This design was run with modified .lib files in place of the original ASAP7 PDK's. Gate delays, capacitances and power were changed (see the excerpt below), so these are not the results of the original ASAP7. The PDK's .lef, .gds and wire RC files are unchanged.

$ cat src/rtl/btn_debounce_pkg.sv
// Shared types and constants for the four-channel push-button debouncer.
package btn_debounce_pkg;

  typedef enum logic [1:0] {
    LOW  = 2'd0,
    RISE = 2'd1,
    HIGH = 2'd2,
    FALL = 2'd3
  } btn_state_e;

  // 10 ms at 100 MHz; benches use the short interval below
  localparam int unsigned STABLE_CYCLES_DEFAULT = 1_000_000;
  localparam int unsigned SIM_STABLE_CYCLES     = 8;

endpackage

$ cat src/rtl/button_debouncer_if.sv
// Raw button pins in, debounced levels (and press pulses with BTN_PRESS_PULSE_EN) out.
interface button_debouncer_if;

  logic btn_up_raw;
  logic btn_down_raw;
  logic btn_left_raw;
  logic btn_right_raw;

  logic btn_up;
  logic btn_down;
  logic btn_left;
  logic btn_right;

`ifdef BTN_PRESS_PULSE_EN
  logic up_press;
  logic down_press;
  logic left_press;
  logic right_press;

  modport master (
    output btn_up_raw, btn_down_raw, btn_left_raw, btn_right_raw,
    input  btn_up, btn_down, btn_left, btn_right,
    input  up_press, down_press, left_press, right_press
  );

  modport slave (
    input  btn_up_raw, btn_down_raw, btn_left_raw, btn_right_raw,
    output btn_up, btn_down, btn_left, btn_right,
    output up_press, down_press, left_press, right_press
  );
`else
  modport master (
    output btn_up_raw, btn_down_raw, btn_left_raw, btn_right_raw,
    input  btn_up, btn_down, btn_left, btn_right
  );

  modport slave (
    input  btn_up_raw, btn_down_raw, btn_left_raw, btn_right_raw,
    output btn_up, btn_down, btn_left, btn_right
  );
`endif

endinterface

$ cat src/rtl/debounce_channel.sv
// One button: 2-flop synchronizer, LOW/RISE/HIGH/FALL filter FSM with stability counter,
// optional rising-edge press pulse when BTN_PRESS_PULSE_EN is defined.
module debounce_channel
  import btn_debounce_pkg::*;
#(
  parameter int unsigned STABLE_CYCLES = STABLE_CYCLES_DEFAULT
) (
  input  logic clk,
  input  logic reset,
  input  logic raw,
  output logic level
`ifdef BTN_PRESS_PULSE_EN
  ,
  output logic press
`endif
);

  localparam int unsigned CNT_W = $clog2(STABLE_CYCLES + 1);
  localparam logic [CNT_W-1:0] CNT_LAST = CNT_W'(STABLE_CYCLES - 1);

  logic             sync1_q;
  logic             sync2_q;
  btn_state_e       state_q;
  btn_state_e       state_d;
  logic [CNT_W-1:0] cnt_q;
  logic [CNT_W-1:0] cnt_d;
  logic             level_q;
  logic             level_d;

  // Bring the asynchronous pin into the clk domain
  always_ff @(posedge clk or negedge reset) begin
    if (!reset) begin
      sync1_q <= 1'b0;
      sync2_q <= 1'b0;
    end else begin
      sync1_q <= raw;
      sync2_q <= sync1_q;
    end
  end

  always_ff @(posedge clk or negedge reset) begin
    if (!reset) begin
      state_q <= LOW;
      cnt_q   <= '0;
      level_q <= 1'b0;
    end else begin
      state_q <= state_d;
      cnt_q   <= cnt_d;
      level_q <= level_d;
    end
  end

  // Counter tracks consecutive cycles at the candidate value; any disagreement restarts it
  always_comb begin
    state_d = state_q;
    cnt_d   = cnt_q;
    case (state_q)
      LOW: begin
        cnt_d = '0;
        if (sync2_q) begin
          state_d = RISE;
          cnt_d   = CNT_W'(1);
        end
      end
      RISE: begin
        if (!sync2_q) begin
          state_d = LOW;
          cnt_d   = '0;
        end else if (cnt_q == CNT_LAST) begin
          state_d = HIGH;
          cnt_d   = '0;
        end else begin
          cnt_d = cnt_q + CNT_W'(1);
        end
      end
      HIGH: begin
        cnt_d = '0;
        if (!sync2_q) begin
          state_d = FALL;
          cnt_d   = CNT_W'(1);
        end
      end
      FALL: begin
        if (sync2_q) begin
          state_d = HIGH;
          cnt_d   = '0;
        end else if (cnt_q == CNT_LAST) begin
          state_d = LOW;
          cnt_d   = '0;
        end else begin
          cnt_d = cnt_q + CNT_W'(1);
        end
      end
      default: begin
        state_d = LOW;
        cnt_d   = '0;
      end
    endcase
    level_d = (state_d == HIGH) || (state_d == FALL);
  end

  assign level = level_q;

`ifdef BTN_PRESS_PULSE_EN
  logic press_q;

  // Pulse on the same edge the level register goes 0->1
  always_ff @(posedge clk or negedge reset) begin
    if (!reset) begin
      press_q <= 1'b0;
    end else begin
      press_q <= level_d & ~level_q;
    end
  end

  assign press = press_q;
`endif

endmodule

$ cat src/rtl/button_debouncer.sv
// Four independent debounce channels for up/down/left/right buttons.
// Define BTN_PRESS_PULSE_EN to add the per-channel one-cycle press outputs.
module button_debouncer
  import btn_debounce_pkg::*;
#(
  parameter int unsigned STABLE_CYCLES = STABLE_CYCLES_DEFAULT
) (
  input logic                clk,
  input logic                reset,
  button_debouncer_if.slave  bus
);

  debounce_channel #(.STABLE_CYCLES(STABLE_CYCLES)) u_up (
    .clk   (clk),
    .reset (reset),
    .raw   (bus.btn_up_raw),
    .level (bus.btn_up)
`ifdef BTN_PRESS_PULSE_EN
    ,
    .press (bus.up_press)
`endif
  );

  debounce_channel #(.STABLE_CYCLES(STABLE_CYCLES)) u_down (
    .clk   (clk),
    .reset (reset),
    .raw   (bus.btn_down_raw),
    .level (bus.btn_down)
`ifdef BTN_PRESS_PULSE_EN
    ,
    .press (bus.down_press)
`endif
  );

  debounce_channel #(.STABLE_CYCLES(STABLE_CYCLES)) u_left (
    .clk   (clk),
    .reset (reset),
    .raw   (bus.btn_left_raw),
    .level (bus.btn_left)
`ifdef BTN_PRESS_PULSE_EN
    ,
    .press (bus.left_press)
`endif
  );

  debounce_channel #(.STABLE_CYCLES(STABLE_CYCLES)) u_right (
    .clk   (clk),
    .reset (reset),
    .raw   (bus.btn_right_raw),
    .level (bus.btn_right)
`ifdef BTN_PRESS_PULSE_EN
    ,
    .press (bus.right_press)
`endif
  );

endmodule
$ cat src/flat_wrapper.sv
// flat-port wrapper written by rule: the top's interface ports become plain ports
module button_debouncer_flat import btn_debounce_pkg::*;
#(
  parameter int unsigned STABLE_CYCLES = STABLE_CYCLES_DEFAULT
)
  (clk, reset, bus_btn_up_raw, bus_btn_down_raw, bus_btn_left_raw, bus_btn_right_raw, bus_btn_up, bus_btn_down, bus_btn_left, bus_btn_right);
  button_debouncer_if bus_i ();
  input logic clk;
  input logic reset;
  input wire logic [$bits(bus_i.btn_up_raw)-1:0] bus_btn_up_raw;
  input wire logic [$bits(bus_i.btn_down_raw)-1:0] bus_btn_down_raw;
  input wire logic [$bits(bus_i.btn_left_raw)-1:0] bus_btn_left_raw;
  input wire logic [$bits(bus_i.btn_right_raw)-1:0] bus_btn_right_raw;
  output wire logic [$bits(bus_i.btn_up)-1:0] bus_btn_up;
  output wire logic [$bits(bus_i.btn_down)-1:0] bus_btn_down;
  output wire logic [$bits(bus_i.btn_left)-1:0] bus_btn_left;
  output wire logic [$bits(bus_i.btn_right)-1:0] bus_btn_right;
  assign bus_i.btn_up_raw = bus_btn_up_raw;
  assign bus_i.btn_down_raw = bus_btn_down_raw;
  assign bus_i.btn_left_raw = bus_btn_left_raw;
  assign bus_i.btn_right_raw = bus_btn_right_raw;
  assign bus_btn_up = bus_i.btn_up;
  assign bus_btn_down = bus_i.btn_down;
  assign bus_btn_left = bus_i.btn_left;
  assign bus_btn_right = bus_i.btn_right;
  button_debouncer #(.STABLE_CYCLES(STABLE_CYCLES)) u_core (.clk(clk), .reset(reset), .bus(bus_i));
endmodule
$ cat config.mk
export PLATFORM = asap7
export DESIGN_NAME = button_debouncer_flat
export DESIGN_NICKNAME = d
export VERILOG_FILES = /design/src/rtl/btn_debounce_pkg.sv /design/src/rtl/button_debouncer_if.sv /design/src/rtl/debounce_channel.sv /design/src/rtl/button_debouncer.sv /design/src/flat_wrapper.sv
export SDC_FILE = /design/constraint.sdc
export NUM_CORES = 1
export LEC_CHECK = 0
export ABC_CLOCK_PERIOD_IN_PS = 570
export BUFFER_PORTS_ARGS = -buffer_cell BUFx2_ASAP7_75t_R
export CORE_UTILIZATION = 31
export CORNER = TC
export CTS_BUF_LIST = BUFx16f_ASAP7_75t_R
export CTS_CLUSTER_DIAMETER = 5
export DETAILED_ROUTE_END_ITERATION = 7
export GPL_TIMING_DRIVEN = 0
export PLACE_DENSITY_LB_ADDON = 0.12
export SLEW_MARGIN = 20
export SYNTH_ARGS = -nofsm -noshare
export SYNTH_HDL_FRONTEND = slang
export SYNTH_SLANG_ARGS = --single-unit
export TC_NLDM_LIB_FILES = /design/modified/asap7sc7p5t_AO_RVT_TT_nldm_211120.lib /design/modified/asap7sc7p5t_INVBUF_RVT_TT_nldm_220122.lib /design/modified/asap7sc7p5t_OA_RVT_TT_nldm_211120.lib /design/modified/asap7sc7p5t_SIMPLE_RVT_TT_nldm_211120.lib /design/modified/asap7sc7p5t_SEQ_RVT_TT_nldm_220123.lib
$ cat constraint.sdc
# times in ps, capacitances in fF
create_clock -name clk -period 570 [get_ports clk]
set_clock_uncertainty 20 [all_clocks]
set_input_delay 114 -clock clk [delete_from_list [all_inputs] [get_ports clk]]
set_output_delay 114 -clock clk [all_outputs]
set_load 3 [all_outputs]
$ cat asap7_excerpts/config.mk
# From asap7/config.mk (excerpt)
# A value set with ?= is a default, which the design's own settings replace.
export DONT_USE_CELLS          = *x1p*_ASAP7* *xp*_ASAP7*
export DONT_USE_CELLS          += SDF* ICG*
export PLACE_DENSITY ?= 0.60
export MIN_ROUTING_LAYER       ?= M2
export MIN_CLK_ROUTING_LAYER   ?= M4
export MAX_ROUTING_LAYER       ?= M7
$ cat asap7_excerpts/tech.lef
# From asap7/lef/asap7_tech_1x_201209.lef (excerpt)
LAYER M2
  TYPE ROUTING ;
  DIRECTION HORIZONTAL ;
  WIDTH 0.018 ;
  PITCH 0.045 0.036 ;
END M2
LAYER M3
  TYPE ROUTING ;
  DIRECTION VERTICAL ;
  PITCH 0.036 ;
  WIDTH 0.018 ;
END M3
LAYER M4
  TYPE ROUTING ;
  DIRECTION HORIZONTAL ;
  PITCH 0.048 ;
  WIDTH 0.024 ;
END M4
LAYER M5
  TYPE ROUTING ;
  DIRECTION VERTICAL ;
  PITCH 0.048 ;
  WIDTH 0.024 ;
END M5
LAYER M6
  TYPE ROUTING ;
  DIRECTION HORIZONTAL ;
  PITCH 0.064 ;
  WIDTH 0.032 ;
END M6
LAYER M7
  TYPE ROUTING ;
  DIRECTION VERTICAL ;
  PITCH 0.064 ;
  WIDTH 0.032 ;
  TYPE ROUTING ;
  DIRECTION VERTICAL ;
END M7
# From asap7/lef/asap7sc7p5t_28_R_1x_220121a.lef (excerpt)
SITE asap7sc7p5t
  CLASS CORE ;
  SIZE 0.054 BY 0.270 ;
END asap7sc7p5t
$ cat asap7_excerpts/setRC.tcl
# From asap7/setRC.tcl (excerpt)
# Resistance in kohm and capacitance in fF, per um of wire. Final timing uses extracted values instead.
set_layer_rc -layer M2 -resistance 4.62311E-02 -capacitance 1.84542E-01
set_layer_rc -layer M3 -resistance 3.63251E-02 -capacitance 1.53955E-01
set_layer_rc -layer M4 -resistance 2.03083E-02 -capacitance 1.89434E-01
set_layer_rc -layer M5 -resistance 1.93005E-02 -capacitance 1.71593E-01
set_layer_rc -layer M6 -resistance 1.18619E-02 -capacitance 1.76146E-01
set_layer_rc -layer M7 -resistance 1.25311E-02 -capacitance 1.47030E-01
set_wire_rc -signal -resistance 3.23151E-02 -capacitance 1.73323E-01
set_wire_rc -clock -resistance 5.13971E-02 -capacitance 1.44549E-01
$ cat asap7_excerpts/modified/cells.lib
/* modified .lib: these are not the original PDK's values */
/* An excerpt, not the whole library; the values are the modified ones that the flow read. Cells:
   for some kinds of gate, the type with the most instances after synthesis (run 1). Some cells of
   the worst setup path after synthesis (run 1) are included. Delay tables are given for some arcs
   of that path, cut to the rows and columns near its slews and loads. Of an arc's conditions, only
   those that set its delay on the path are kept. The other tables are samples, cut to their first
   index points. All files have the units and conditions of the first. Everything else is left out.
   */
/* /design/modified/asap7sc7p5t_INVBUF_RVT_TT_nldm_220122.lib (modified) */
library (asap7sc7p5t_INVBUF_RVT_TT_nldm_211120) {
  delay_model : table_lookup;
  capacitive_load_unit (1,ff);
  leakage_power_unit : "1pW";
  time_unit : "1ps";
  voltage_unit : "1V";
  input_threshold_pct_fall : 50;
  input_threshold_pct_rise : 50;
  nom_voltage : 0.7;
  output_threshold_pct_fall : 50;
  output_threshold_pct_rise : 50;
  slew_lower_threshold_pct_fall : 10;
  slew_lower_threshold_pct_rise : 10;
  slew_upper_threshold_pct_fall : 90;
  slew_upper_threshold_pct_rise : 90;
  lu_table_template (delay_template_7x7_x1) {
    variable_1 : input_net_transition;
    variable_2 : total_output_net_capacitance;
  }
  cell (BUFx6f_ASAP7_75t_R) {
    area : 0.1458;
    leakage_power () {
      value : 433.828;
    }
    pin (Y) {
      direction : output;
      function : "A";
      timing () {
        related_pin : "A";
        timing_sense : positive_unate;
        timing_type : combinational;
        cell_fall (delay_template_7x7_x1) {
          index_1 ("5, 10, 20");
          index_2 ("2.88, 5.76");
          values ( \
            "20.454, 23.3545", \
            "22.8147, 25.7177", \
            "27.4259, 30.2878" \
          );
        }
      }
    }
    pin (A) {
      direction : input;
      capacitance : 0.914181;
    }
  }
  cell (INVx1_ASAP7_75t_R) {
    area : 0.04374;
    leakage_power () {
      value : 77.2498;
    }
    pin (Y) {
      direction : output;
      function : "!A";
      timing () {
        related_pin : "A";
        timing_sense : negative_unate;
        timing_type : combinational;
        cell_rise (delay_template_7x7_x1) {
          index_1 ("5, 10");
          index_2 ("0.72, 1.44, 2.88");
          values ( \
            "11.3968, 16.2381, 25.6996", \
            "14.3539, 19.1662, 28.5663" \
          );
        }
      }
    }
    pin (A) {
      direction : input;
      capacitance : 0.607529;
    }
  }
}
/* /design/modified/asap7sc7p5t_OA_RVT_TT_nldm_211120.lib (modified) */
library (asap7sc7p5t_OA_RVT_TT_nldm_211120) {
  lu_table_template (delay_template_7x7_x1) {
    variable_1 : input_net_transition;
    variable_2 : total_output_net_capacitance;
  }
  cell (OAI21x1_ASAP7_75t_R) {
    area : 0.11664;
    leakage_power () {
      value : 247.95;
    }
    pin (Y) {
      direction : output;
      function : "(!A1 * !A2) + (!B)";
      timing () {
        related_pin : "A1";
        timing_sense : negative_unate;
        timing_type : combinational;
        cell_rise (delay_template_7x7_x1) {
          index_1 ("5, 10");
          index_2 ("0.72, 1.44, 2.88");
          values ( \
            "11.3648, 14.4995, 20.7209", \
            "13.0335, 16.1997, 22.4604" \
          );
        }
      }
    }
    pin (A1) {
      direction : input;
      capacitance : 0.856548;
    }
    pin (A2) {
      direction : input;
      capacitance : 0.733423;
    }
    pin (B) {
      direction : input;
      capacitance : 0.963031;
    }
  }
}
/* /design/modified/asap7sc7p5t_SIMPLE_RVT_TT_nldm_211120.lib (modified) */
library (asap7sc7p5t_SIMPLE_RVT_TT_nldm_211120) {
  lu_table_template (delay_template_7x7_x1) {
    variable_1 : input_net_transition;
    variable_2 : total_output_net_capacitance;
  }
  power_lut_template (power_template_7x7_x1) {
    variable_1 : input_transition_time;
    variable_2 : total_output_net_capacitance;
  }
  cell (AND2x4_ASAP7_75t_R) {
    area : 0.1458;
    pin (Y) {
      direction : output;
      function : "(A * B)";
      timing () {
        related_pin : "B";
        timing_sense : positive_unate;
        timing_type : combinational;
        cell_rise (delay_template_7x7_x1) {
          index_1 ("10, 20, 40");
          index_2 ("2.88, 5.76");
          values ( \
            "28.2505, 33.2627", \
            "32.7279, 37.7275", \
            "39.5816, 44.7063" \
          );
        }
      }
    }
    pin (A) {
      direction : input;
      capacitance : 0.992135;
    }
    pin (B) {
      direction : input;
      capacitance : 0.956824;
    }
  }
  cell (AND3x1_ASAP7_75t_R) {
    area : 0.08748;
    leakage_power () {
      value : 127.965;
    }
    pin (Y) {
      direction : output;
      function : "(A * B * C)";
      internal_power () {
        related_pin : "C";
        rise_power (power_template_7x7_x1) {
          index_1 ("5, 10");
          index_2 ("0.72, 1.44, 2.88");
          values ( \
            "0.0759583, 0.0792718, 0.0828331", \
            "0.0734605, 0.0766221, 0.0802048" \
          );
        }
      }
    }
    pin (A) {
      direction : input;
      capacitance : 0.572062;
    }
    pin (B) {
      direction : input;
      capacitance : 0.536425;
    }
    pin (C) {
      direction : input;
      capacitance : 0.535721;
    }
  }
  cell (NAND2x1_ASAP7_75t_R) {
    area : 0.08748;
    leakage_power () {
      value : 138.678;
    }
    pin (Y) {
      direction : output;
      function : "(!A) + (!B)";
      timing () {
        related_pin : "A";
        timing_sense : negative_unate;
        timing_type : combinational;
        cell_rise (delay_template_7x7_x1) {
          index_1 ("5, 10, 20");
          index_2 ("0.72, 1.44");
          values ( \
            "17.4335, 22.4134", \
            "20.3154, 25.4587", \
            "26.4612, 31.5076" \
          );
        }
      }
      internal_power () {
        related_pin : "B";
        rise_power (power_template_7x7_x1) {
          index_1 ("5, 10, 20");
          index_2 ("0.72, 1.44");
          values ( \
            "0.157055, 0.163302", \
            "0.150876, 0.155771", \
            "0.144764, 0.148488" \
          );
        }
      }
    }
    pin (A) {
      direction : input;
      capacitance : 0.930772;
    }
    pin (B) {
      direction : input;
      capacitance : 0.930911;
    }
  }
  cell (OR3x1_ASAP7_75t_R) {
    area : 0.08748;
    leakage_power () {
      value : 216.342;
    }
    pin (Y) {
      direction : output;
      function : "(A) + (B) + (C)";
    }
    pin (A) {
      direction : input;
      capacitance : 0.455462;
    }
    pin (B) {
      direction : input;
      capacitance : 0.425858;
    }
    pin (C) {
      direction : input;
      capacitance : 0.426078;
    }
  }
  cell (OR4x1_ASAP7_75t_R) {
    area : 0.10206;
    pin (Y) {
      direction : output;
      function : "(A) + (B) + (C) + (D)";
      timing () {
        related_pin : "D";
        timing_sense : positive_unate;
        timing_type : combinational;
        cell_fall (delay_template_7x7_x1) {
          index_1 ("10, 20");
          index_2 ("1.44, 2.88");
          values ( \
            "60.5271, 70.094", \
            "63.2607, 72.8267" \
          );
        }
      }
    }
    pin (A) {
      direction : input;
      capacitance : 0.459055;
    }
    pin (B) {
      direction : input;
      capacitance : 0.424928;
    }
    pin (C) {
      direction : input;
      capacitance : 0.421788;
    }
    pin (D) {
      direction : input;
      capacitance : 0.436769;
    }
  }
  cell (TIEHIx1_ASAP7_75t_R) {
    area : 0.04374;
    leakage_power () {
      value : 1.7712;
    }
    pin (H) {
      direction : output;
      function : "1";
    }
  }
  cell (XOR2x2_ASAP7_75t_R) {
    area : 0.16038;
    leakage_power () {
      value : 344.585;
    }
    pin (Y) {
      direction : output;
      function : "(A * !B) + (!A * B)";
      timing () {
        related_pin : "B";
        timing_sense : negative_unate;
        timing_type : combinational;
        when : "A";
        cell_rise (delay_template_7x7_x1) {
          index_1 ("20, 40");
          index_2 ("1.44, 2.88");
          values ( \
            "61.1378, 67.2778", \
            "70.6574, 76.904" \
          );
        }
      }
    }
    pin (A) {
      direction : input;
      capacitance : 0.90242;
    }
    pin (B) {
      direction : input;
      capacitance : 0.95259;
    }
  }
}
/* /design/modified/asap7sc7p5t_SEQ_RVT_TT_nldm_220123.lib (modified) */
library (asap7sc7p5t_SEQ_RVT_TT_nldm_220123) {
  lu_table_template (delay_template_7x7) {
    variable_1 : input_net_transition;
    variable_2 : total_output_net_capacitance;
  }
  power_lut_template (passive_power_template_7x1) {
    variable_1 : input_transition_time;
  }
  cell (DFFASRHQNx1_ASAP7_75t_R) {
    area : 0.37908;
    leakage_power () {
      value : 450.146;
    }
    pin (QN) {
      direction : output;
      function : "IQN";
      timing () {
        related_pin : "CLK";
        timing_sense : non_unate;
        timing_type : rising_edge;
        cell_fall (delay_template_7x7) {
          index_1 ("5, 10, 20");
          index_2 ("2.88, 5.76, 11.52");
          values ( \
            "95.4469, 114.516, 145.209", \
            "97.9025, 116.972, 147.671", \
            "102.675, 121.748, 152.45" \
          );
        }
      }
    }
    pin (CLK) {
      direction : input;
      capacitance : 0.430496;
      internal_power () {
        when : "(!D * !RESETN * !SETN * !QN)";
        rise_power (passive_power_template_7x1) {
          index_1 ("5, 10");
          values ( \
            "0.218951, 0.216569" \
          );
        }
      }
    }
    pin (D) {
      direction : input;
      capacitance : 0.522361;
    }
    pin (RESETN) {
      direction : input;
      capacitance : 0.688005;
    }
    pin (SETN) {
      direction : input;
      capacitance : 1.00389;
    }
    ff (IQN,IQNN) {
      clear : "!SETN";
      clocked_on : "CLK";
      next_state : "!D";
      preset : "!RESETN";
    }
  }
}
(results with the modified .lib)
* Word-level counts from Yosys, hierarchy flattened
Cells that the tools add are included.
** Storage, ports and cells
- Output and inout bits :: 4
- Logic and storage cells :: 108
- Register bits after elaboration :: 100
** Operators by class
- Reductions and logical operators :: 8
- $add $sub $neg :: 4
- Equal/unequal tests :: 24
- Multiplexer cells :: 52
** Operator list (number)
- case mux 20 bit (4 select lines) :: 4
- two-way mux 20 bit :: 12
- adder 20 x 1 -> 20 bit, second input constant :: 4
- equality test 20 bit, second input constant :: 4
- two-way mux 2 bit :: 24
- equality test 2 bit, second input constant :: 16
- case mux 2 bit (4 select lines) :: 4
- equality test 2 x 1 -> 1 bit, second input constant :: 4
- zero test 2 bit :: 4
- two-way mux 1 bit :: 8
- logical OR 1 bit :: 4

* Longest topological paths before layout
Gate-level depths: netlist (run 1).
- Depth in word-level cells :: 6
- Gate-level depth with buffers :: 8

* Cells and area by module
A second synthesis (run 1) with hierarchy kept.
** Second synthesis, totals
- Cell total of the unflattened synthesis :: 508
- Area, all modules :: 76.749 sq um
** Modules (own cells, without submodules)
- debounce_channel :: instances 4, area each 19.187 sq um, cells each 127

* Worst setup path before layout (run 1)
OpenSTA, ideal clock, no wires.
- Path type :: register -> register
- Start point :: reg u_core.u_up.cnt_q[0]
- End point :: reg u_core.u_up.cnt_q[17]
- Data arrival time :: 434.3 ps
- Path buffers :: 2
- Stages on the path, launching flop included :: 8
- Setup slack :: 88.4 ps
- Period minus slack after synthesis :: 481.6 ps
- Cells stage by stage :: DFFASRHQNx1 > OR5x1 > BUFx3 > OR3x1 > BUFx6f > OR4x1 > XOR2x2 > AND2x4
** On the way
- Cells in the longest elaborated chain, start to end :: 4
- Elaborated cells between the ends (all ways) :: 6
- Those cells by class :: add/sub (1); eq/ne (1); mux (4)
** RTL lines
- start: declaration :: RTL line debounce_channel.sv:25 : logic [CNT_W-1:0] cnt_q;
- start signal: assignment :: RTL line debounce_channel.sv:48 : cnt_q <= cnt_d;
- adder 20 x 1 -> 20 bit / equality test 20 bit (equally long branches)
- two-way mux 20 bit * :: RTL line debounce_channel.sv:69, debounce_channel.sv:87
- two-way mux 20 bit, on equally long branches :: RTL line debounce_channel.sv:84, debounce_channel.sv:66
- case mux 20 bit (4 select lines) * :: RTL line debounce_channel.sv:57 : case (state_q)
- net u_core.u_up.cnt_d[17] :: RTL line debounce_channel.sv:26 : logic [CNT_W-1:0] cnt_d;
The timed path passes the listed nets; every way through them passes the cells marked *.

* Worst setup path after layout (run 1)
Ends and elaborated chain as after synthesis.

* Use of the excerpt's cells after synthesis (run 1)
** Instances and area
- DFFASRHQNx1 :: number 96, area 36.392 sq um
- AND3x1 :: number 58, area 5.074 sq um
- NAND2x1 :: number 50, area 4.374 sq um
- OR3x1 :: number 39, area 3.412 sq um
- INVx1 :: number 38, area 1.662 sq um
- OR4x1 :: number 30, area 3.062 sq um
- XOR2x2 :: number 20, area 3.208 sq um
- OAI21x1 :: number 17, area 1.983 sq um
- BUFx6f :: number 6, area 0.875 sq um
- AND2x4 :: number 2, area 0.292 sq um
- TIEHIx1 :: number 1, area 0.044 sq um
- other types (10) :: number 71, area 6.765 sq um
- total :: number 428, area 67.141 sq um

* Cell delays on the worst setup path before layout (run 1)
OpenSTA, ideal clock, no wires.
** Start of the path
- Path type :: register -> register
- Launch clock arrival :: 0.0 ps
** Arc by arc
- DFFASRHQNx1 :: pins CLK->QN, edge in and out rise->fall, slew at the input 0.0 ps, fanout 5, load capacitance 2.89 fF, arc delay 93.1 ps
- OR5x1 :: pins D->Y, edge in and out fall->fall, slew at the input 54.3 ps, fanout 1, load capacitance 0.48 fF, arc delay 75.1 ps
- BUFx3 :: pins A->Y, edge in and out fall->fall, slew at the input 21.3 ps, fanout 7, load capacitance 3.60 fF, arc delay 33.0 ps
- OR3x1 :: pins A->Y, edge in and out fall->fall, slew at the input 16.8 ps, fanout 1, load capacitance 0.91 fF, arc delay 43.1 ps
- BUFx6f :: pins A->Y, edge in and out fall->fall, slew at the input 19.5 ps, fanout 8, load capacitance 4.71 fF, arc delay 29.0 ps
- OR4x1 :: pins D->Y, edge in and out fall->fall, slew at the input 13.1 ps, fanout 3, load capacitance 2.20 fF, arc delay 66.5 ps
- XOR2x2 :: pins B->Y, edge in and out fall->rise, slew at the input 36.1 ps, fanout 1, load capacitance 0.96 fF, arc delay 66.7 ps
- AND2x4 :: pins B->Y, edge in and out rise->rise, slew at the input 18.2 ps, fanout 1, load capacitance 0.52 fF, arc delay 27.8 ps
** At the end point
- Data arrival time :: 434.3 ps
- Data required time :: 522.7 ps
- Setup slack :: 88.4 ps

(results with the modified .lib)
==> out/qor.txt, run 1 <==
Status: completed
H-tree depth: 3
Yosys warnings: 1
Final Hold Viols: 0
Initial Util: 0.314
DRT Wirelength: 1050 microns
Port Buf Inserts: 9
Cell Pwr Density: 4410 nW/um^2
Worst slew pin tran: 104 ps
Fmax: 1980 MHz
Syn_area_per_cell: 0.157 sq um
# hold bufs at CTS: 0
Hold Path End: u_core.u_down.sync1_q
Post-CTS sizing: 0
Startpoint types: register
Clock sink total: 96
Clock-pin slew on the worst setup and hold paths: 18 ps
Die Wd: 16.7 microns
Via count: 4110
Min Tclk post-route: 505 ps
Fillers: 1037
Synthesized area: 67.1 sq um
Hold Crit Class: primary input to register
Largest buffer count on any clock path: 2
Register-to-Register Path Depth: 7
First drt pass iteration count: 4
RR Endpoint: u_core.u_up.cnt_q[17]
Pin count of the biggest net entering global routing: 35
First-iteration detailed-routing DRC count: 107
Vias in the first global route: 3842
Async set-reset flop share out of synthesis: 1.00
Share of layout cells above drive strength 1: 0.213
Gate Count Post-Synth: 428
Root Driver: BUFx16f
Crit path DAT: 520 ps
Total Nets Final: 551
Post-synthesis sequential area ratio: 0.542
Drt drc: 0
Max rail drop VDD: 1.86 mV
Die height: 16.7 microns
Total track usage: 0.0475
Pins Over Slew Limit: 0
Postcts setup bufs: 0
Num ports: 10
M4 WL: 37 microns
Final setup violation count: 0
Gr ovfl total: 0
Routability cong.: 0.534
Wire length per cell: 1.59 microns
Cell Rows: 54
#FFs+latches synth: 96
Top layer in use: M5
Worst reg2reg setup slack: 65 ps
Leakage: 0.0825 uW
Worst path required time: 585 ps
Num CTS Buffers: 9
Setup crit start: u_core.u_up.cnt_q[0]
WS Path Type: register to register
Syn-to-layout area delta: 18.0%
Clk Latency, worst-skew pair: 61 ps
Max-Cap Viols: 0
Diode count: 0
Reg2Reg Launch Point: u_core.u_up.cnt_q[0]
WL M2: 469 microns
Post-route ant nets: 0
Core Region: 214 sq um
Via/cell ratio: 6.25
Design Power: 350 uW
Top_reg_cell synth: DFFASRHQNx1
Worst hold slack: 30.8 ps
Final setup TNS: 0 ps
DR WL M3: 517 microns
CTS tree: done
Worst hold stages: 1
DPL Wire Length: 721 microns
RSZ-0062 raised after global routing: false
Final Cycle Share: 0.886
Yosys cell types: 21
Rel. slew slack: 0.674
Global-route wire length before repair: 1770 microns
Die ar.: 279 sq um
Crit. End Element: register
Hold path start: bus_btn_down_raw
CP max FO: 8
flip-flops by register name, summed over array words and instances (netlist names), 20 cells and up:
name,count
u_core.u_down.cnt_q,20
u_core.u_left.cnt_q,20
u_core.u_right.cnt_q,20
u_core.u_up.cnt_q,20
per-layer routing:
metal / track usage / vias to the layer above
M7: 0 / -
M5: 0.0165 / 0
M1: - / 1585
M6: 0 / 0
M4: 0.0127 / 21
M2: 0.110 / 2414
M3: 0.0938 / 90
layout by cell type, fill, tap and decap left out:
cell type    synthesis  layout
INVx3                0       4
OR2x2               19      19
XOR2x2              20      20
OR4x1               30      30
OA211x2              2       2
BUFx2                4      12
OA21x2               8       8
BUFx3                6       6
BUFx6f               6       6
TIEHIx1              1      96
NAND2x1             50      50
INVx5                0       2
INVx1               38      38
INVx2                0       1
AND3x2               3       3
OAI21x1             17      17
BUFx16f              0      11
OR3x1               39      39
OR5x1                8       8
AND2x2              18      18
AND4x1               1       1
AND2x4               2       2
XNOR2x2              2       2
AND3x1              58      58
BUFx4                0       1
DFFASRHQNx1         96      96
where the power goes:
group	internal, uW	switching (uW)	total [uW]
Clock	154	76.8	231
Combinational	7.19	12.1	19.4
Sequential	97.1	2.12	99.2
Total	258	91.1	350
cell families (layout without fill, tap and decap cells):
kind of cell | after synthesis | in the layout | synth area share
AND/OR/NAND/NOR | 228 | 228 | 0.310
AO/OA/AOI/OAI | 27 | 27 | 0.0452
buffers and inverters | 54 | 81 | 0.0499
flip-flops | 96 | 96 | 0.542
other | 1 | 96 | 0.000651
XOR/XNOR | 22 | 22 | 0.0526
cells in the mapped netlist (3+ instances only):
| library cell | n | share of area |
|---|---|---|
| AND3x2 | 3 | 0.0046 |
| BUFx2 | 4 | 0.0043 |
| OR5x1 | 8 | 0.014 |
| OA21x2 | 8 | 0.012 |
| OR4x1 | 30 | 0.046 |
| INVx1 | 38 | 0.025 |
| OAI21x1 | 17 | 0.030 |
| BUFx6f | 6 | 0.013 |
| OR3x1 | 39 | 0.051 |
| NAND2x1 | 50 | 0.065 |
| AND2x2 | 18 | 0.023 |
| AND3x1 | 58 | 0.076 |
| XOR2x2 | 20 | 0.048 |
| OR2x2 | 19 | 0.025 |
| DFFASRHQNx1 | 96 | 0.54 |
| BUFx3 | 6 | 0.0078 |
worst max-delay path: stages, from the launching register on:
cell         delay [ps]
DFFASRHQNx1         104
OR5x1                78
BUFx3                35
OR3x1                45
BUFx6f               30
OR4x1                69
XOR2x2               69
AND2x4               28
worst max path at each step:
stage | to | cells past startpoint
floorplan | u_core.u_up.cnt_q[17] | 7
global placement | u_core.u_up.cnt_q[17] | 7
detailed placement | u_core.u_up.cnt_q[17] | 7
CTS | u_core.u_up.cnt_q[17] | 7
global route | u_core.u_right.cnt_q[19] | 6
finish | u_core.u_up.cnt_q[17] | 7
final cells by class:
cell class / count / area (sq um) / area share
timing repair buffer: 11 / 1.33 / 0.0167
tap: 108 / 3.15 / 0.0398
sequential: 96 / 36.4 / 0.459
inverter: 38 / 1.66 / 0.0210
buffer: 16 / 1.69 / 0.0214
clock inverter: 7 / 0.554 / 0.00699
tie: 96 / 4.20 / 0.0530
multi-input combinational: 277 / 27.4 / 0.345
clock buffer: 9 / 2.89 / 0.0364
per-stage QoR:
| step | area [sq um] | std cells | setup slack, ps | utilization |
|---|---|---|---|---|
| after global placement | 75.1 | 640 | 68.3 | 0.351 |
| after floorplan | 71.3 | 523 | 88.4 | - |
| after detailed placement | 75.8 | 642 | 68.7 | 0.354 |
| final | 79.2 | 658 | 65.0 | 0.370 |
| after global routing | 79.2 | 658 | 47.5 | 0.370 |
| after CTS | 79.2 | 658 | 63.1 | 0.370 |
No activity file was read; power rests on OpenSTA's default activity.
==> run 2: changes to the inputs <==
- ABC_AREA: unset -> 1
(results with the modified .lib)
==> run 2 against run 1 <==
  * Global-route usage rose by 0.29 points
  * Sequential share of layout area fell by 8.1 points
  * Sequential power rose by 0.5%
  * Non-clock buffer count fell by 1
  * Critical path depth did not move
  * Synthesized cell count rose by 43%
  * Largest power group unchanged
  * Sequential cell count did not move
  * Register-to-register slack improved by 41 ps
  * Clock-buffer cell count did not move
  * Cell count rose by 29%
  * Via count rose by 23%
==> out/qor.txt, run 2 <==
Crit. End Element: register
CTS tree: done
Startpoint types: register
Worst path required time: 586 ps (about the same)
Global-route wire length before repair: 2300 microns (+30%)
Gr ovfl total: 0 (unchanged)
Post-route ant nets: 0 (unchanged)
Die Wd: 18.4 microns (+10%)
Clock sink total: 96 (unchanged)
Most frequent cells in the layout: 96 x DFFASRHQNx1, 96 x TIEHIx1, 92 x INVx1
Cell Pwr Density: 3680 nW/um^2 (-17%)
Design Power: 355 uW (+1.5%)
Cell Rows: 60 (+11%)
Gate Count Post-Synth: 610 (+43%)
Max rail drop VDD: 2.21 mV (+18%)
Final setup violation count: 0 (unchanged)
#FFs+latches synth: 96 (unchanged)
First drt pass iteration count: 2 (-2)
Final Hold Viols: 0 (unchanged)
Yosys warnings: 1 (unchanged)
Leakage: 0.0998 uW (+21%)
Leading post-synthesis cells by cell area: DFFASRHQNx1 43%, NAND2x1 8.1%, NOR2x1 7.7%, OAI21x1 7.4%, AND3x1 6.3%
Via/cell ratio: 5.91 (-5.4%)
Status: completed
Final setup TNS: 0 ps (unchanged)
DRT Wirelength: 1320 microns (+26%)
Pin count of the biggest net entering global routing: 39 (+11%)
# hold bufs at CTS: 0 (unchanged)
Worst hold slack: 30.9 ps (+0.163 ps)
Root Driver: BUFx16f
Gate power share: 0.064 (+0.009)
Pins Over Slew Limit: 0 (unchanged)
Worst slew pin tran: 109 ps (+4.90 ps)
Synthesized area: 83.8 sq um (+25%)
Top_reg_cell synth: DFFASRHQNx1
Diode count: 0 (unchanged)
Core Region: 266 sq um (+24%)
Initial Util: 0.315 (+0.00172)
Drt drc: 0 (unchanged)
Die height: 18.4 microns (+10%)
Syn_area_per_cell: 0.137 sq um (-12%)
Die ar.: 340 sq um (+22%)
Total Nets Final: 733 (+33%)
CP max FO: 10 (+2)
Fmax: 2160 MHz (+8.9%)
Clock-pin slew on the worst setup and hold paths: 17 ps (about the same)
RSZ-0062 raised after global routing: false
First-iteration detailed-routing DRC count: 58 (-46%)
Async set-reset flop share out of synthesis: 1.00 (unchanged)
Sw Share: 0.270 (+0.00939)
H-tree depth: 3 (unchanged)
Num ports: 10 (unchanged)
Hold Crit Class: primary input to register
Post-synth top area share: 0.434 (-0.108)
Wire length per cell: 1.55 microns (-2.6%)
Clock Power Share: 0.655 (-0.006)
Post-CTS sizing: 0 (unchanged)
Post-synth top cells: 96 x DFFASRHQNx1, 92 x INVx1, 78 x NAND2x1, 74 x NOR2x1, 60 x AND3x1
Min Tclk post-route: 464 ps (-41.2 ps)
Crit path DAT: 479 ps (-40 ps)
Port Buf Inserts: 9 (unchanged)
Synth area leader: DFFASRHQNx1
Vias in the first global route: 4884 (+27%)
Num CTS Buffers: 9 (unchanged)
Final instance area: 96.3 sq um (+22%)
Postcts setup bufs: 0 (unchanged)
Via count: 5035 (+23%)
Yosys cell types: 31 (+48%)
Final Cycle Share: 0.814 (-0.0723)
WS Path Type: register to register
Dpl cell area: 92.8 sq um (+22%)
Worst reg2reg setup slack: 106 ps (+41 ps)
Clk Latency, worst-skew pair: 62 ps (about the same)
Sw Pwr: 95.7 uW (+5.1%)
Top-count cell post-synth: DFFASRHQNx1
Syn-to-layout area delta: 14.8%
Routability cong.: 0.538 (+0.75%)
Fillers: 1300 (+25%)
DPL Wire Length: 969 microns (+34%)
Post-synthesis sequential area ratio: 0.434 (-0.108)
Rel. slew slack: 0.659 (-0.0153)
Largest buffer count on any clock path: 2 (unchanged)
Share of layout cells above drive strength 1: 0.189 (-0.0242)
Max-Cap Viols: 0 (unchanged)
Register share of total power: 0.281 (-0.003)
Total track usage: 0.0504 (+0.00289)
Int Power: 259 uW (+0.16%)
==> run 2: changes by cell type after synthesis, sizes merged, moves of 5 or more <==
cell   previous run  this run
OAI21            17        53
OR2              19         3
NOR2              0        87
AND4              1        12
INV              38       102
OA31              0         5
OR5               8         0
OR4              30         5
OR3              39        18
NAND3             0         6
NAND2            50        92
XOR2             20        11
==> run 2: power groups by stage <==
stage               Combinational, uW  Clock (uW)  Sequential (uW)
finish                           22.6         232             99.7
floorplan                        15.1           0              102
detailed placement               22.9           0              102
global placement                 20.8           0              102
global route                     24.6         243             99.8
CTS                              22.9         238             99.7
==> run 2: final timing paths <==
kind                                          from                  endpoint  cells after the start
min                               bus_btn_left_raw     u_core.u_left.sync1_q                      1
max reg2reg                u_core.u_right.cnt_q[0]  u_core.u_right.cnt_q[14]                      7
min reg2reg                  u_core.u_left.sync1_q     u_core.u_left.sync2_q                      1
min in group asynchronous                    reset    u_core.u_down.cnt_q[4]                      1
max in group asynchronous                    reset  u_core.u_right.cnt_q[12]                      2
max                        u_core.u_right.cnt_q[0]  u_core.u_right.cnt_q[14]                      7
==> run 2: routing by layer <==
metal / vias up / GRT usage / wire [microns]
M1: 2048 / - / -
M2: 2862 / 0.118 / 600
M3: 109 / 0.102 / 653
M4: 16 / 0.0168 / 53
M5: 0 / 0.00942 / 15
M6: 0 / 0 / 0
M7: - / 0 / 0
==> run 2: layout make-up <==
class | count | area, sq um | share of cell area
tie | 96 | 4.20 | 0.0436
inverter | 102 | 4.62 | 0.0480
tap | 120 | 3.50 | 0.0364
timing repair buffer | 11 | 1.33 | 0.0138
multi-input combinational | 396 | 41.0 | 0.426
buffer | 15 | 1.74 | 0.0180
clock buffer | 9 | 2.89 | 0.0300
clock inverter | 7 | 0.554 | 0.00576
sequential | 96 | 36.4 | 0.378
==> run 2: worst max-delay path, stage by stage, from the launching register on <==
cell and delay (ps):
DFFASRHQNx1 103, NOR2x2 46, NAND2x2 57, NOR3x2 86
NAND2x2 50, AND2x2 42, OAI21x1 16, INVx3 15
==> run 2: stage by stage <==
| step | setup WS [ps] | util | cells |
|---|---|---|---|
| 4_1_cts | 104 | 0.362 | 852 |
| 5_1_grt | 89.0 | 0.362 | 852 |
| 3_3_place_gp | 105 | 0.346 | 834 |
| 6_report | 106 | 0.362 | 852 |
| 3_5_place_dp | 104 | 0.349 | 836 |
| 2_1_floorplan | 141 | - | 705 |
==> run 2: kinds of logic after synthesis <==
kind of cell	after synthesis	synth area share
other cells	1	0.000522
flops	96	0.434
compound gates	73	0.105
xor+xnor	14	0.0270
buf+inv	117	0.0758
simple gates	309	0.358
==> run 3: changes to the inputs <==
- ABC_CLOCK_PERIOD_IN_PS: 570 -> 430
- clock period: 570 -> 430 ps (I/O delays scaled with it)
(results with the modified .lib)
==> run 3 against run 2 <==
  * Sequential cell count unchanged
  * Die area unchanged
  * Via count up 6.1%
  * Power up 34%
  * Highest routed layer unchanged
  * First-iteration DRC count up 3.4%
  * Clock-buffer cell count unchanged
  * Critical endpoint is now u_core.u_left.cnt_q[14]
==> out/qor.txt, run 3 (same netlist as run 2, synthesis figures left out) <==
Status: completed
Rel. slew slack: 0.734 (+0.0749)
CTS tree: done
Setup crit start: u_core.u_left.cnt_q[7]
Die Wd: 18.4 microns (unchanged)
WL M2: 622 microns (+3.7%)
Final instance area: 104 sq um (+8.1%)
Cells along the critical path: NOR2x1, NAND2x1, NOR3x2, NAND2x2, AND3x1
Slowest stage delay, CP: 100 ps (-4 ps)
Port Buf Inserts: 9 (unchanged)
Leakage: 0.118 uW (+18%)
Max-Cap Viols: 0 (unchanged)
Syn-to-layout area delta: 24.1%
Gr ovfl total: 0 (unchanged)
Min Tclk post-route: 430 ps (-33.8 ps)
Largest buffer count on any clock path: 2 (unchanged)
Clk Latency, worst-skew pair: 62 ps (about the same)
Die height: 18.4 microns (unchanged)
Family with the most delay on the worst path: simple AND/OR/NAND/NOR gates
Crit path DAT: 443 ps (-36 ps)
Worst path required time: 443 ps (-142 ps)
Cell Rows: 60 (unchanged)
Max rail drop VDD: 2.99 mV (+35%)
Fmax: 2330 MHz (+7.9%)
Dpl cell area: 92.8 sq um (unchanged)
Slowest CP cell: DFFASRHQNx1
Root Driver: BUFx16f
First-iteration detailed-routing DRC count: 60 (+3.4%)
Final Cycle Share: 1.00 (+0.186)
CP max FO: 5 (-5)
Initial Util: 0.315 (unchanged)
Top layer in use: M5
Startpoint types: register
Pins Over Slew Limit: 0 (unchanged)
DRT Wirelength: 1380 microns (+4.6%)
Place WS: -36.4 ps (-140 ps)
DR WL M3: 696 microns (+6.6%)
Final Hold Viols: 0 (unchanged)
Final setup TNS: 0 ps (unchanged)
Pin count of the biggest net entering global routing: 39 (unchanged)
Fin worst setup slack: 0.119 ps (-106 ps)
H-tree depth: 3 (unchanged)
WP buf/inv: 0 (-1)
Via count: 5343 (+6.1%)
Clock sink total: 96 (unchanged)
Clock-pin slew on the worst setup and hold paths: 17 ps (about the same)
Routability cong.: 0.538 (unchanged)
Diode count: 0 (unchanged)
Vias in the first global route: 5042 (+3.2%)
Design Power: 476 uW (+34%)
Post-route ant nets: 0 (unchanged)
M4 WL: 49 microns (-7.5%)
Drt drc: 0 (unchanged)
Die ar.: 340 sq um (unchanged)
RSZ-0062 raised after global routing: true
Wire length per cell: 1.50 microns (-3.6%)
Crit. End Element: register
Global-route wire length before repair: 2340 microns (+2.0%)
Reg2Reg Launch Point: u_core.u_left.cnt_q[7]
Total track usage: 0.0514 (+0.000967)
WS Path Type: register to register
Hold path start: bus_btn_up_raw
Cell Pwr Density: 4580 nW/um^2 (+24%)
Share of layout cells above drive strength 1: 0.278 (+0.0897)
Fillers: 1335 (+2.7%)
Total Nets Final: 806 (+10%)
DPL Wire Length: 969 microns (unchanged)
Core Region: 266 sq um (unchanged)
Num ports: 10 (unchanged)
Via/cell ratio: 5.78 (-2.3%)
Final setup violation count: 0 (unchanged)
Hold Crit Class: primary input to register
Most frequent cells in the layout: 96 x DFFASRHQNx1, 96 x TIEHIx1, 86 x INVx1
Num CTS Buffers: 9 (unchanged)
Worst slew pin tran: 85.2 ps (-24.0 ps)
First drt pass iteration count: 3 (+1)
==> run 3: layer usage <==
metal,GRT usage,up-vias
M4,0.0167,14
M3,0.106,86
M7,0,-
M6,0,0
M2,0.119,3050
M5,0.00942,0
M1,-,2193
==> run 3: final cells by class <==
class / count / area (sq um) / area share
Timing Repair Buffer: 84 / 8.08 / 0.0776
Multi-Input combinational cell: 396 / 41.5 / 0.399
Inverter: 102 / 4.71 / 0.0453
Tap cell: 120 / 3.50 / 0.0336
Sequential cell: 96 / 36.4 / 0.350
Clock inverter: 7 / 0.554 / 0.00532
Buffer: 15 / 2.23 / 0.0214
Tie cell: 96 / 4.20 / 0.0404
Clock buffer: 9 / 2.89 / 0.0277
==> run 3: worst register-to-register path: stages, from the launching register on <==
cell	delay (ps)
DFFASRHQNx1	100
NOR2x1	46
NAND2x1	58
NOR3x2	67
NAND2x2	63
AND3x1	48
==> run 3: metrics by stage <==
stage               instances  hold WS [ps]   util
floorplan                 705          35.9      -
global placement          834          53.8  0.346
detailed placement        836          51.7  0.349
CTS                       874         0.298  0.370
global route              925          1.63  0.391
finish                    925          5.70  0.391
==> run 3: path summary, 6_finish.rpt <==
kind | endpoint | slack, ps | cells past startpoint
min reg2reg | u_core.u_left.sync2_q | 50 | 1
min in group asynchronous | u_core.u_down.cnt_q[4] | 8 | 1
max reg2reg | u_core.u_left.cnt_q[14] | 0.1 | 5
min | u_core.u_up.sync1_q | 6 | 1
max | u_core.u_left.cnt_q[14] | 0.1 | 5
max in group asynchronous | u_core.u_right.cnt_q[12] | 284 | 2
==> run 3: where the power goes <==
part	total [uW]	internal, uW	switching (uW)
logic	36.6	15.5	21.0
clock network	308	204	104
registers	132	129	3.07
total	476	348	128
==> run 3: what timing repair did <==
| action | 4_1_cts | 5_1_grt |
|---|---|---|
| hold endpoints to repair | 1 | 2 |
| endpoints found under the setup margin | 49 | 59 |
| pin swaps | 11 | 37 |
| gates resized for setup | 4 | 16 |
| hold buffers | 1 | 2 |
| gates cloned | 0 | 0 |
| setup buffers | 21 | 49 |
